--- src/rtl/pipe_stage_skid_reg.sv ---
// Reusable valid/ready pipeline stage with a 2-entry skid buffer and flush.
// Optional perf counters (STALL_CNT, BUBBLE_CNT) via `define STAGE_PERF_CNT_EN.
module pipe_stage_skid_reg #(
   parameter int DATA_W = 32,
   parameter int CTRL_W = 4,
   parameter int CNT_W  = 16
) (
   input  logic              CLK,
   input  logic              RESET,
   input  logic              FLUSH,
   input  logic              IN_VALID,
   output logic              IN_READY,
   input  logic [CTRL_W-1:0] IN_CTRL,
   input  logic [DATA_W-1:0] IN_DATA,
   output logic              OUT_VALID,
   input  logic              OUT_READY,
   output logic [CTRL_W-1:0] OUT_CTRL,
   output logic [DATA_W-1:0] OUT_DATA,
   output logic [1:0]        OCCUPANCY
`ifdef STAGE_PERF_CNT_EN
   ,
   output logic [CNT_W-1:0]  STALL_CNT,
   output logic [CNT_W-1:0]  BUBBLE_CNT
`endif
);

   typedef enum logic [1:0] {
      EMPTY = 2'd0,
      ONE   = 2'd1,
      FULL  = 2'd2
   } state_e;

   state_e            state_q, state_d;
   logic [CTRL_W-1:0] main_ctrl_q, main_ctrl_d;
   logic [DATA_W-1:0] main_data_q, main_data_d;
   logic [CTRL_W-1:0] skid_ctrl_q, skid_ctrl_d;
   logic [DATA_W-1:0] skid_data_q, skid_data_d;
   logic              in_xfer;
   logic              out_xfer;

   // Ready comes from state flops only, so downstream ready never reaches upstream.
   assign IN_READY  = !RESET && (state_q != FULL);
   assign OUT_VALID = (state_q != EMPTY);
   assign OUT_CTRL  = OUT_VALID ? main_ctrl_q : '0;
   assign OUT_DATA  = main_data_q;
   assign OCCUPANCY = state_q;

   assign in_xfer  = IN_VALID && IN_READY;
   assign out_xfer = OUT_VALID && OUT_READY;

   always_comb begin
      state_d     = state_q;
      main_ctrl_d = main_ctrl_q;
      main_data_d = main_data_q;
      skid_ctrl_d = skid_ctrl_q;
      skid_data_d = skid_data_q;
      if (FLUSH) begin
         state_d     = EMPTY;
         main_ctrl_d = '0;
         skid_ctrl_d = '0;
      end else begin
         unique case (state_q)
            EMPTY: begin
               if (in_xfer) begin
                  main_ctrl_d = IN_CTRL;
                  main_data_d = IN_DATA;
                  state_d     = ONE;
               end
            end
            ONE: begin
               if (in_xfer && out_xfer) begin
                  main_ctrl_d = IN_CTRL;
                  main_data_d = IN_DATA;
               end else if (in_xfer) begin
                  skid_ctrl_d = IN_CTRL;
                  skid_data_d = IN_DATA;
                  state_d     = FULL;
               end else if (out_xfer) begin
                  state_d = EMPTY;
               end
            end
            FULL: begin
               if (out_xfer) begin
                  main_ctrl_d = skid_ctrl_q;
                  main_data_d = skid_data_q;
                  state_d     = ONE;
               end
            end
            default: state_d = EMPTY;
         endcase
      end
   end

   always_ff @(posedge CLK or posedge RESET) begin
      if (RESET) begin
         state_q     <= EMPTY;
         main_ctrl_q <= '0;
         main_data_q <= '0;
         skid_ctrl_q <= '0;
         skid_data_q <= '0;
      end else begin
         state_q     <= state_d;
         main_ctrl_q <= main_ctrl_d;
         main_data_q <= main_data_d;
         skid_ctrl_q <= skid_ctrl_d;
         skid_data_q <= skid_data_d;
      end
   end

`ifdef STAGE_PERF_CNT_EN
   logic [CNT_W-1:0] stall_q;
   logic [CNT_W-1:0] bubble_q;

   // Saturating; only reset clears them so flushes do not hide history.
   always_ff @(posedge CLK or posedge RESET) begin
      if (RESET) begin
         stall_q  <= '0;
         bubble_q <= '0;
      end else begin
         if (OUT_VALID && !OUT_READY && (stall_q != '1))
            stall_q <= stall_q + 1'b1;
         if (!OUT_VALID && (bubble_q != '1))
            bubble_q <= bubble_q + 1'b1;
      end
   end

   assign STALL_CNT  = stall_q;
   assign BUBBLE_CNT = bubble_q;
`else
   // Counters absent in this build.
`endif

endmodule

--- config.mk ---
export PLATFORM = ihp-sg13g2
export DESIGN_NAME = pipe_stage_skid_reg
export DESIGN_NICKNAME = d
export VERILOG_FILES = /design/src/rtl/pipe_stage_skid_reg.sv
export SDC_FILE = /design/constraint.sdc
export NUM_CORES = 1
export LEC_CHECK = 0
export BUFFER_PORTS_ARGS = -buffer_cell sg13g2_buf_2
export CAP_MARGIN = 20
export CORE_ASPECT_RATIO = 1.25
export CORE_MARGIN = 22
export CORE_UTILIZATION = 58
export DETAILED_ROUTE_END_ITERATION = 6
export GPL_TIMING_DRIVEN = 0
export PLACE_DENSITY = 0.83
export SLEW_MARGIN = 5
export SYNTH_ARGS = -nofsm -noshare
export SYNTH_HDL_FRONTEND = slang
export SYNTH_SLANG_ARGS = --single-unit
--- constraint.sdc ---
create_clock -name CLK -period 2.5 [get_ports CLK]
set_clock_uncertainty 0.05 [all_clocks]
set_input_delay 0 -clock CLK [delete_from_list [all_inputs] [get_ports CLK]]
set_output_delay 0 -clock CLK [all_outputs]
set_load 0.005 [all_outputs]
Word level (Yosys, flattened, before mapping)

Cells that the tools add are included.

Equal/unequal tests: 12
Multiplexer cells: 20
Bitwise logic cells: 2
Reduce and logical (&&, ||, !) cells: 16

Operators with widths:

| kind               | number |
|---|---|
| $mux 32            | 3 |
| $pmux 32 s3        | 1 |
| $mux 4             | 8 |
| $mux 2             | 6 |
| $ne 3x3->1 const B | 4 |
| $pmux 4 s3         | 1 |
| $reduce_and 4->1   | 3 |
| $ne 2x2->1 const B | 5 |
| $pmux 2 s3         | 1 |
| $reduce_bool 2->1  | 3 |
| $reduce_and 5->1   | 1 |
| $logic_and 1x1->1  | 4 |
| $ne 4x4->1 const B | 1 |
| $reduce_bool 4->1  | 1 |
| $reduce_and 3->1   | 1 |
| $reduce_bool 3->1  | 1 |
| $eq 2x1->1 const B | 1 |
| $eq 2x2->1 const B | 1 |
| $logic_not 2->1    | 1 |
| $not 1->1          | 2 |
| $logic_not 1->1    | 1 |

Flip-flop bits (word level): 74
Output and inout port bits: 40
Logic and storage cells: 55

Logic depth before layout (Yosys ltp)

Gate-level depths: netlist of run 1.

Depth after elaboration: 7
Mapped depth: 6
Depth with buffers taken out: 4

Least setup slack after synthesis of run 1

No wires, ideal clock.

Path kind: register to register
Start point: reg state_q[1] (netlist: OCCUPANCY[1])
End point: reg main_data_q[0] (netlist: OUT_DATA[0])
Setup time: 0.122 ns
Arrival time: 0.924 ns
Data required time: 2.328 ns
Slack: 1.404 ns
Stages on the path, launching flop included: 6
Clock period less this slack: 1.096 ns
Cells stage by stage: dfrbpq_1 nor2b_2 nand2_2 a21oi_2 buf_8 mux2_1

Word-level cells in the longest chain between the ends: 6
Elaborated cells between the ends (all ways): 15

Ends and longest elaborated chain:

| item                              | RTL line | source |
|---|---|---|
| from (decl)                       | 33       | `state_e state_q, state_d;` |
| from (signal assigned)            | 102      | `state_q <= state_d;` |
| $ne 2x2->1                        | 42       | `assign IN_READY = !RESET && (state_q != FULL);` |
| $logic_and 1x1->1                 | 42       |  |
| $logic_and 1x1->1                 | 48       | `assign in_xfer = IN_VALID && IN_READY;` |
| $logic_and 1x1->1                 | 71       | `if (in_xfer && out_xfer) begin` |
| $ne 2x2->1 (no source line)       | n/a      |  |
| $reduce_and 5->1 (no source line) | n/a      |  |
| to (signal assigned)              | 104      | `main_data_q <= main_data_d;` |
| to (decl)                         | 35       | `logic [DATA_W-1:0] main_data_q, main_data_d;` |

Parallel ways exist; a longest one is shown, timed or not.
A chain may end at the register's enable or synchronous reset.

Final worst setup path of run 1

Start point: reg state_q[1] (netlist: OCCUPANCY[1])
End point: reg skid_ctrl_q[2]

Word-level cells in the longest chain between the ends: 6
Elaborated cells between the ends (all ways): 11

Ends and longest elaborated chain:

| item                                  | RTL line | source |
|---|---|---|
| $ne 2x2->1                            | 42       |  |
| $logic_and 1x1->1                     | 42       |  |
| $logic_and 1x1->1                     | 48       |  |
| $logic_and 1x1->1                     | 71       |  |
| $ne 2x2->1 (no source line)           | n/a      |  |
| $reduce_and 3->1 (no source line) (*) | n/a      |  |
| to (signal assigned)                  | 105      | `skid_ctrl_q <= skid_ctrl_d;` |
| to (decl)                             | 36       | `logic [CTRL_W-1:0] skid_ctrl_q, skid_ctrl_d;` |

Every way passes the cells marked *; elsewhere a longest branch is shown, timed or not.

==> flow_metrics.env, run 1 <==
export IMPL_status="finished with violations"
export IMPL_violations="fanout limit"
export IMPL_power_internal_mw=2.60
export IMPL_ys_types=25
export IMPL_slowest_stage="dlygate4sd3_1"
export IMPL_antenna_found_initial=0
export IMPL_hold_class="in -> async"
export IMPL_cpPeakStageDelay_ns=0.40
export IMPL_path_cells="nand2b_1, nor3_1, buf_4, buf_1, buf_4, buf_1, nand2_1, o21ai_1, dlygate4sd3_1"
export IMPL_power_density_nw_per_um2=382
export IMPL_critPathMaxFanout=8
export IMPL_syn_nets=277
export IMPL_core_um2=10300
export IMPL_seq_power_share=0.628
export IMPL_cp_start_kind="register"
export IMPL_finalSetupViolCount=0
export IMPL_synthTopCellsByCount="mux2_1, dfrbpq_1, nand2_1, inv_1, o21ai_1"
export IMPL_syn2layout_area_growth_pct=33.6
export IMPL_finalMaxSlewViolations=0
export IMPL_min_period_ns=1.98
export IMPL_syn_area_um2=6070
export IMPL_cts_tree="built"
export IMPL_fmax_ghz=0.505
export IMPL_ys_seq_area_frac=0.597
export IMPL_clockBufferDepth=2
export IMPL_fp_row_count=30
export IMPL_critical_path_arrival_ns=2.14
export IMPL_cts_sinks=74
export IMPL_taps=0
export IMPL_syn_inst=236
export IMPL_drc=0
export IMPL_ant_nets=0
export IMPL_hpwlAfterDp_um=8550
export IMPL_syn_area_per_cell_um2=25.7
export IMPL_synthMuxAreaShare=0.300
export IMPL_drt_wl_total_um=11600
export IMPL_stdcell_area_um2=8100
export IMPL_ys_ff_latch=74
export IMPL_max_slew_margin=0.888
export IMPL_netSwitchingFraction=0.160
export IMPL_leakage_nw=217
export IMPL_synth_compound_area_share=0.0188
export IMPL_cp_top_family="buffers and inverters"
export IMPL_cp_end_kind="register"
export IMPL_drive_gt1_frac=0.283
export IMPL_htreeDepth=4
export IMPL_drv_cap=0
export IMPL_setup_tns_ns=0
export IMPL_pwr_share_clk=0.255
export IMPL_fin_nets=443
export IMPL_r2r_start="OCCUPANCY[1]"
export IMPL_crit_buf_inv=5
export IMPL_clk_pin_slew_ns=0.03
export IMPL_hold_ws_ns=0.0182
export IMPL_yosys_top_cells_area="dfrbpq_1, mux2_1, buf_8"
export IMPL_fp_dieArea_um2=21500
export IMPL_placed_cell_area_um2=6960
export IMPL_yosysMostFrequentCell="mux2_1"
export IMPL_reg2reg_depth=9
export IMPL_grt_pass1_wl_um=18000
export IMPL_grt_pass1_vias=2560
export IMPL_port_buffers=80
export IMPL_grtUsageTotal=0.0794
export IMPL_worstMarginPinSlew_ns=0.281
export IMPL_yosysWarnings=1
export IMPL_rr_endpoint="skid_ctrl_q[2]"
export IMPL_yosys_area_top_type="dfrbpq_1"
export IMPL_rsz0062_at_grt="no"
export IMPL_wl_per_cell_um=28.5
export IMPL_synth_comb_area_leader="multiplexers"
export IMPL_antenna_cells=0
export IMPL_finalCritPeriodShare=0.793
export IMPL_clk_latency_ns=0.32
export IMPL_grt_max_degree=17
export IMPL_hold_violations=0
export IMPL_gr_total_overflow=0
export IMPL_initial_core_util=0.587
export IMPL_viasPerCell=5.63
export IMPL_r2r_slack_ns=0.52
export IMPL_synth_top_area_share=0.597
export IMPL_synth_simple_gate_area_frac=0.0440
export IMPL_die_w_um=135
export IMPL_synth_xor_area_frac=0.00239
export IMPL_drv_fanout=1
export IMPL_peakVddDrop_mv=3.04
export IMPL_comb_power_share=0.117
export IMPL_p_sw_mw=0.496
export IMPL_drt_iter0_markers=73
export IMPL_cts_buffers=17
export IMPL_drtPass1Iterations=4
export IMPL_ios=81
export IMPL_ys_flop_type="dfrbpq_1"
export IMPL_dieHeight_um=158
export IMPL_crit_type="reg -> reg"
export IMPL_cp_required_ns=2.66
export IMPL_root_buffer="buf_4"
export IMPL_place_congestion=0.517
export IMPL_vias=2287
-- kinds of logic (layout without fill, tap and decap cells) --
group                     count (synthesis)  in the layout
AOI/OAI and AO/OA                        12             12
xor gates and xnor gates                  1              1
buffers and inverters                    19            189
DFF                                      74             74
muxes                                   100            100
and+or+nand+nor                          30             30
-- metrics by stage --
stage	cells	power (mW)	utilization	setup WS (ns)
after detailed placement	339	2.28	0.673	0.844
final	406	3.10	0.784	0.518
after global placement	316	2.27	0.657	0.448
after floorplan	236	2.11	-	0.954
after CTS	406	3.11	0.784	0.538
after global routing	406	3.21	0.784	0.362
-- power groups by stage --
stage               registers [mW]  logic (mW)  clock network (mW)
global placement              1.96       0.309                   0
detailed placement            1.95       0.328                   0
floorplan                     1.94       0.168                   0
CTS                           1.94       0.366               0.804
finish                        1.94       0.363               0.790
global route                  1.96       0.398               0.850
-- tightest hold or removal path, cell delays in order --
cell	delay (ns)
buf_2	0.07
inv_1	0.05
buf_1	0.15
-- layout make-up --
| class | count | area, µm² |
|---|---|---|
| sequential | 74 | 3630 |
| fill | 376 | 2240 |
| multi-input combinational | 143 | 2210 |
| timing repair buffer | 147 | 1610 |
| clock buffer | 17 | 392 |
| buffer | 12 | 191 |
| inverter | 7 | 38.1 |
| clock inverter | 6 | 32.7 |
-- placed cells by master, fill, tap and decap left out, types with 2 or more instances in the layout --
cell type | Yosys | layout
dlygate4sd3_1 | 0 | 44
o21ai_1 | 6 | 6
mux2_2 | 2 | 2
nor2b_1 | 5 | 5
inv_1 | 7 | 13
nand2b_1 | 2 | 2
buf_8 | 5 | 21
nor2_1 | 2 | 2
buf_1 | 1 | 24
a21oi_1 | 5 | 5
buf_2 | 4 | 84
nand2_1 | 12 | 12
buf_4 | 2 | 3
mux2_1 | 98 | 98
dfrbpq_1 | 74 | 74
-- registers in the layout, summed over array words and instances, names as in the netlist --
name and flops:
OCCUPANCY 2, OUT_DATA 32, main_ctrl_q 4, skid_ctrl_q 4
skid_data_q 32
-- worst max-delay path by stage --
stage | start | end | slack [ns] | depth (start not counted)
2_1_floorplan | RESET | OCCUPANCY[0] | 0.95 | 1
3_3_place_gp | RESET | OUT_DATA[28] | 0.45 | 2
3_5_place_dp | OCCUPANCY[1] | skid_data_q[1] | 0.84 | 7
4_1_cts | OCCUPANCY[1] | skid_ctrl_q[1] | 0.54 | 9
5_1_grt | OCCUPANCY[1] | skid_ctrl_q[2] | 0.36 | 9
6_report | OCCUPANCY[1] | skid_ctrl_q[2] | 0.52 | 9
-- timing repair --
item,CTS,global route
hold endpoints to repair,74,0
setup buffers,0,0
gates resized for setup,0,0
hold buffers,44,0
-- per-layer routing --
metal   vias up  routed length, µm  global-route usage
Metal2     1025               6470               0.206
Metal4        0                202             0.00431
Metal5        -                  0                   0
Metal1     1232                  -                   -
Metal3       30               4910               0.120
(Power assumes the default switching activity.)
==> run 2, diff against run 1 <==
CORE_UTILIZATION = 49   (was 58)
PLACE_DENSITY = 0.74   (was 0.83)
clock period = 1.8 ns   (was 2.5 ns; I/O delays follow)
==> run 2 against run 1 <==
  * Largest cell class unchanged
  * Cell count decreased by 0.49%
  * Die area increased by 13%
  * Fmax increased by 18%
  * Worst setup slack got worse by 0.39 ns
  * Register-to-register slack got worse by 0.39 ns
  * Sequential share of layout area increased by 0.17 points
  * The run still ends with fanout limit unresolved
  * Clock power increased by 42%
  * Sequential power increased by 39%
  * First-iteration DRC count increased by 12%
  * Critical path type unchanged
  * Wire length increased by 5.8%
  * Combinational power increased by 37%
  * Clock-buffer cell count unchanged
==> flow_metrics.env, run 2 (synthesis results as in run 1) <==
export IMPL_clockBufferDepth=2
export IMPL_finalCritPeriodShare=0.931
export IMPL_critPathMaxFanout=8
export IMPL_setup_slack_ns=0.124
export IMPL_initial_core_util=0.505
export IMPL_min_period_ns=1.68
export IMPL_antenna_cells=0
export IMPL_cp_end_kind="register"
export IMPL_setup_tns_ns=0
export IMPL_taps=0
export IMPL_cp_start_kind="register"
export IMPL_wl_metal3_um=5250
export IMPL_cts_setup_buffers=0
export IMPL_final_cell_mix="mux2_1, buf_2, dfrbpq_1"
export IMPL_leakage_nw=319
export IMPL_r2r_start="OCCUPANCY[1]"
export IMPL_clk_pin_slew_ns=0.03
export IMPL_power_mw=4.31
export IMPL_pre_cts_ws_ns=0.115
export IMPL_ant_nets=0
export IMPL_cts_sinks=74
export IMPL_wl_per_cell_um=30.3
export IMPL_grt_pass1_wl_um=18800
export IMPL_clk_latency_ns=0.33
export IMPL_reg2reg_depth=8
export IMPL_fp_dieArea_um2=24200
export IMPL_final_cells=404
export IMPL_finalSetupViolCount=0
export IMPL_core_um2=12000
export IMPL_dieHeight_um=168
export IMPL_drtPass1Iterations=4
export IMPL_drc=0
export IMPL_drive_gt1_frac=0.287
export IMPL_drt_iter0_markers=82
export IMPL_violations="fanout limit"
export IMPL_grt_pass1_vias=2603
export IMPL_place_congestion=0.529
export IMPL_cp_required_ns=1.96
export IMPL_worstMarginPinSlew_ns=0.276
export IMPL_finalMaxSlewViolations=0
export IMPL_hold_class="in -> async"
export IMPL_drv_fanout=1
export IMPL_hold_violations=0
export IMPL_status="finished with violations"
export IMPL_r2r_slack_ns=0.12
export IMPL_rr_endpoint="skid_ctrl_q[3]"
export IMPL_drt_wl_total_um=12200
export IMPL_max_slew_margin=0.890
export IMPL_antenna_found_initial=0
export IMPL_htreeDepth=4
export IMPL_dp_cells=339
export IMPL_wl_metal2_um=6810
export IMPL_cts_buffers=17
export IMPL_hpwlAfterDp_um=8770
export IMPL_grt_max_degree=17
export IMPL_viasPerCell=5.76
export IMPL_die_w_um=144
export IMPL_port_buffers=80
export IMPL_hold_ws_ns=0.00673
export IMPL_peakVddDrop_mv=3.82
export IMPL_drv_cap=0
export IMPL_critical_path_arrival_ns=1.84
export IMPL_metal4_length_um=194
export IMPL_ios=81
export IMPL_fmax_ghz=0.597
export IMPL_fp_row_count=32
export IMPL_gr_total_overflow=0
export IMPL_fin_nets=441
export IMPL_grtUsageTotal=0.0728
export IMPL_cts_tree="built"
export IMPL_syn2layout_area_growth_pct=33.0
export IMPL_root_buffer="buf_4"
export IMPL_power_density_nw_per_um2=534
export IMPL_final_common_cell="mux2_1"
export IMPL_rsz0062_at_grt="no"
export IMPL_crit_type="reg -> reg"
export IMPL_vias=2328
[run 2: layer usage]
layer,global-route usage,vias to the layer above,share of wire
Metal1,-,1221,-
Metal2,0.186,1077,0.56
Metal3,0.113,30,0.43
Metal4,0,0,0.016
Metal5,0,-,0
[run 2: layout make-up]
cell class / count / area (µm²)
Buffer: 12 / 191
Clock buffer: 17 / 392
Clock inverter: 6 / 32.7
Fill cell: 534 / 3950
Inverter: 7 / 38.1
Multi-Input combinational cell: 143 / 2210
Sequential cell: 74 / 3630
Timing Repair Buffer: 145 / 1580
[run 2: power by group]
part / switching, mW / internal, mW / total [mW]
clock: 0.437 / 0.679 / 1.12
combinational: 0.163 / 0.335 / 0.498
sequential: 0.0977 / 2.60 / 2.70
total: 0.698 / 3.61 / 4.31
[run 2: repair_timing]
| action | in CTS | in global routing |
|---|---|---|
| endpoints found under the setup margin | 0 | 1 |
| endpoints found under the hold margin | 74 | 0 |
| hold buffers | 42 | 0 |
| resized for setup | 0 | 1 |
[run 2: per-stage QoR]
stage | cell area [µm²] | util
after detailed placement | 6960 | 0.579
final | 8070 | 0.672
after global routing | 8070 | 0.672
after CTS | 8070 | 0.671
after floorplan | 6070 | -
after global placement | 6790 | 0.565
[run 2: how the worst max path moves through the flow]
stage / startpoint / to / depth (start not counted)
global route: OCCUPANCY[1] / skid_ctrl_q[3] / 8
detailed placement: OCCUPANCY[1] / skid_data_q[3] / 7
finish: OCCUPANCY[1] / skid_ctrl_q[3] / 8
global placement: RESET / OUT_DATA[5] / 2
CTS: OCCUPANCY[0] / OCCUPANCY[1] / 7
floorplan: RESET / OCCUPANCY[0] / 1
[run 2: worst max-delay path, cell delays in order, from the launching register on]
cell           delay [ns]
dfrbpq_1             0.23
nand2b_1             0.12
nor3_1               0.11
buf_4                0.13
buf_1                0.24
buf_4                0.19
nand2_1              0.06
o21ai_1              0.04
dlygate4sd3_1        0.38
==> run 3, diff against run 2 <==
CAP_MARGIN = default   (was 20)
REMOVE_ABC_BUFFERS = 1   (was default)
==> run 3 against run 2 <==
  * The run still ends with fanout limit unresolved
  * Fmax up 4.3%
  * Register-to-register slack better by 0.07 ns
  * Cell area down 2.0%
  * Critical endpoint is now OUT_DATA[14]
==> flow_metrics.env, run 3 (synthesis results as in run 1) <==
export IMPL_hold_class="in -> async"
export IMPL_violations="fanout limit"
export IMPL_gr_total_overflow=0
export IMPL_power_density_nw_per_um2=544
export IMPL_finalSetupViolCount=0
export IMPL_rsz0062_at_grt="no"
export IMPL_drt_iter0_markers=53
export IMPL_root_buffer="buf_4"
export IMPL_path_cells="nor2b_2, nand2_2, a21oi_2, buf_1, buf_2, buf_2, mux2_2"
export IMPL_r2r_slack_ns=0.19
export IMPL_fp_dieArea_um2=24200
export IMPL_cts_buffers=17
export IMPL_port_buffers=80
export IMPL_max_slew_margin=0.883
export IMPL_finalCritPeriodShare=0.893
export IMPL_cts_tree="built"
export IMPL_crit_type="reg -> reg"
export IMPL_fmax_ghz=0.622
export IMPL_grt_pass1_wl_um=18100
export IMPL_reg2reg_depth=7
export IMPL_fin_nets=434
export IMPL_finalMaxSlewViolations=0
export IMPL_cp_end_kind="register"
export IMPL_crit_buf_inv=3
export IMPL_peakVddDrop_mv=3.80
export IMPL_drt_wl_total_um=11900
export IMPL_status="finished with violations"
export IMPL_drv_fanout=1
export IMPL_antenna_found_initial=0
export IMPL_clk_pin_slew_ns=0.03
export IMPL_drv_cap=0
export IMPL_hold_violations=0
export IMPL_slowest_stage="dfrbpq_1"
export IMPL_r2r_start="OCCUPANCY[1]"
export IMPL_antenna_cells=0
export IMPL_num_fill_cells=556
export IMPL_fp_row_count=32
export IMPL_drc=0
export IMPL_path_common_cell="buf_2"
export IMPL_initial_core_util=0.505
export IMPL_min_period_ns=1.61
export IMPL_htreeDepth=4
export IMPL_final_cell_mix="mux2_1, buf_2, dfrbpq_1"
export IMPL_drtPass1Iterations=4
export IMPL_syn2layout_area_growth_pct=30.4
export IMPL_cts_sinks=74
export IMPL_taps=0
export IMPL_cp_top_family="buffers and inverters"
export IMPL_cpPeakStageDelay_ns=0.25
export IMPL_worstMarginPinSlew_ns=0.292
export IMPL_final_cells=397
export IMPL_grt_max_degree=17
export IMPL_drive_gt1_frac=0.272
export IMPL_die_w_um=144
export IMPL_critPathMaxFanout=8
export IMPL_rr_endpoint="OUT_DATA[14]"
export IMPL_viasPerCell=5.75
export IMPL_dieHeight_um=168
export IMPL_ant_nets=0
export IMPL_clockBufferDepth=2
export IMPL_grtUsageTotal=0.0709
export IMPL_dp_cells=333
export IMPL_wl_per_cell_um=29.9
export IMPL_hpwlAfterDp_um=8760
export IMPL_leakage_nw=321
export IMPL_ios=81
export IMPL_vias=2281
export IMPL_grt_pass1_vias=2457
export IMPL_cp_depth=7
export IMPL_clk_latency_ns=0.34
export IMPL_cp_start_kind="register"
export IMPL_final_common_cell="mux2_1"
export IMPL_hold_ws_ns=0.0362
export IMPL_critical_path_arrival_ns=1.78
export IMPL_cts_setup_buffers=0
export IMPL_place_congestion=0.516
export IMPL_cp_required_ns=1.97
export IMPL_core_um2=12000
## run 3: cell count changes in the layout (fill, tap and decap cells not counted)
cell | previous run | this run
buf_8 | 21 | 16
buf_4 | 3 | 1
buf_1 | 23 | 25
dlygate4sd3_1 | 42 | 41
buf_2 | 85 | 84
## run 3: what timing repair did
item	4_1_cts	5_1_grt
endpoints found under the setup margin	1	16
hold buffers	41	0
endpoints found under the hold margin	74	0
gates resized for setup	1	3
gates cloned	0	0
## run 3: tightest hold or removal path: stages
cell and delay, ns:
buf_2 0.07, inv_1 0.06, buf_1 0.16
## run 3: cell type report
type,instances,area [µm²],share of cell area
inverter,7,38.1,0.00481
clock buffer,17,392,0.0495
multi-input combinational,143,2210,0.280
sequential,74,3630,0.458
clock inverter,6,32.7,0.00413
timing repair buffer,150,1610,0.204
## run 3: how the worst max path moves through the flow
stage                       startpoint               to  slack [ns]
after floorplan           OCCUPANCY[1]   skid_data_q[0]       -0.67
after global placement    OCCUPANCY[1]  skid_data_q[20]       -1.67
after detailed placement  OCCUPANCY[1]     OUT_DATA[14]      -0.005
after CTS                 OCCUPANCY[1]     OUT_DATA[21]        0.01
after global routing      OCCUPANCY[1]     OUT_DATA[14]        0.07
final                     OCCUPANCY[1]     OUT_DATA[14]        0.19
## run 3: where the power goes
part	internal, mW	switching [mW]	total [mW]
Clock	0.679	0.437	1.12
Combinational	0.329	0.166	0.495
Sequential	2.60	0.0971	2.70
Total	3.61	0.700	4.31
## run 3: stage by stage
step | util | area [µm²] | setup WS [ns] | power (mW) | TNS [ns]
after floorplan | - | 5880 | -0.670 | 2.93 | -23.70
after global placement | 0.549 | 6600 | -1.67 | 3.15 | -90.39
after detailed placement | 0.567 | 6810 | -0.00451 | 3.16 | -0.00451
after CTS | 0.658 | 7910 | 0.0134 | 4.33 | 0
after global routing | 0.659 | 7910 | 0.0688 | 4.46 | 0
final | 0.659 | 7910 | 0.193 | 4.31 | 0
## run 3: routing by layer
layer,wire length (µm),track usage
Metal4,84,0
Metal3,4680,0.0940
Metal2,7120,0.201
Metal5,2,0
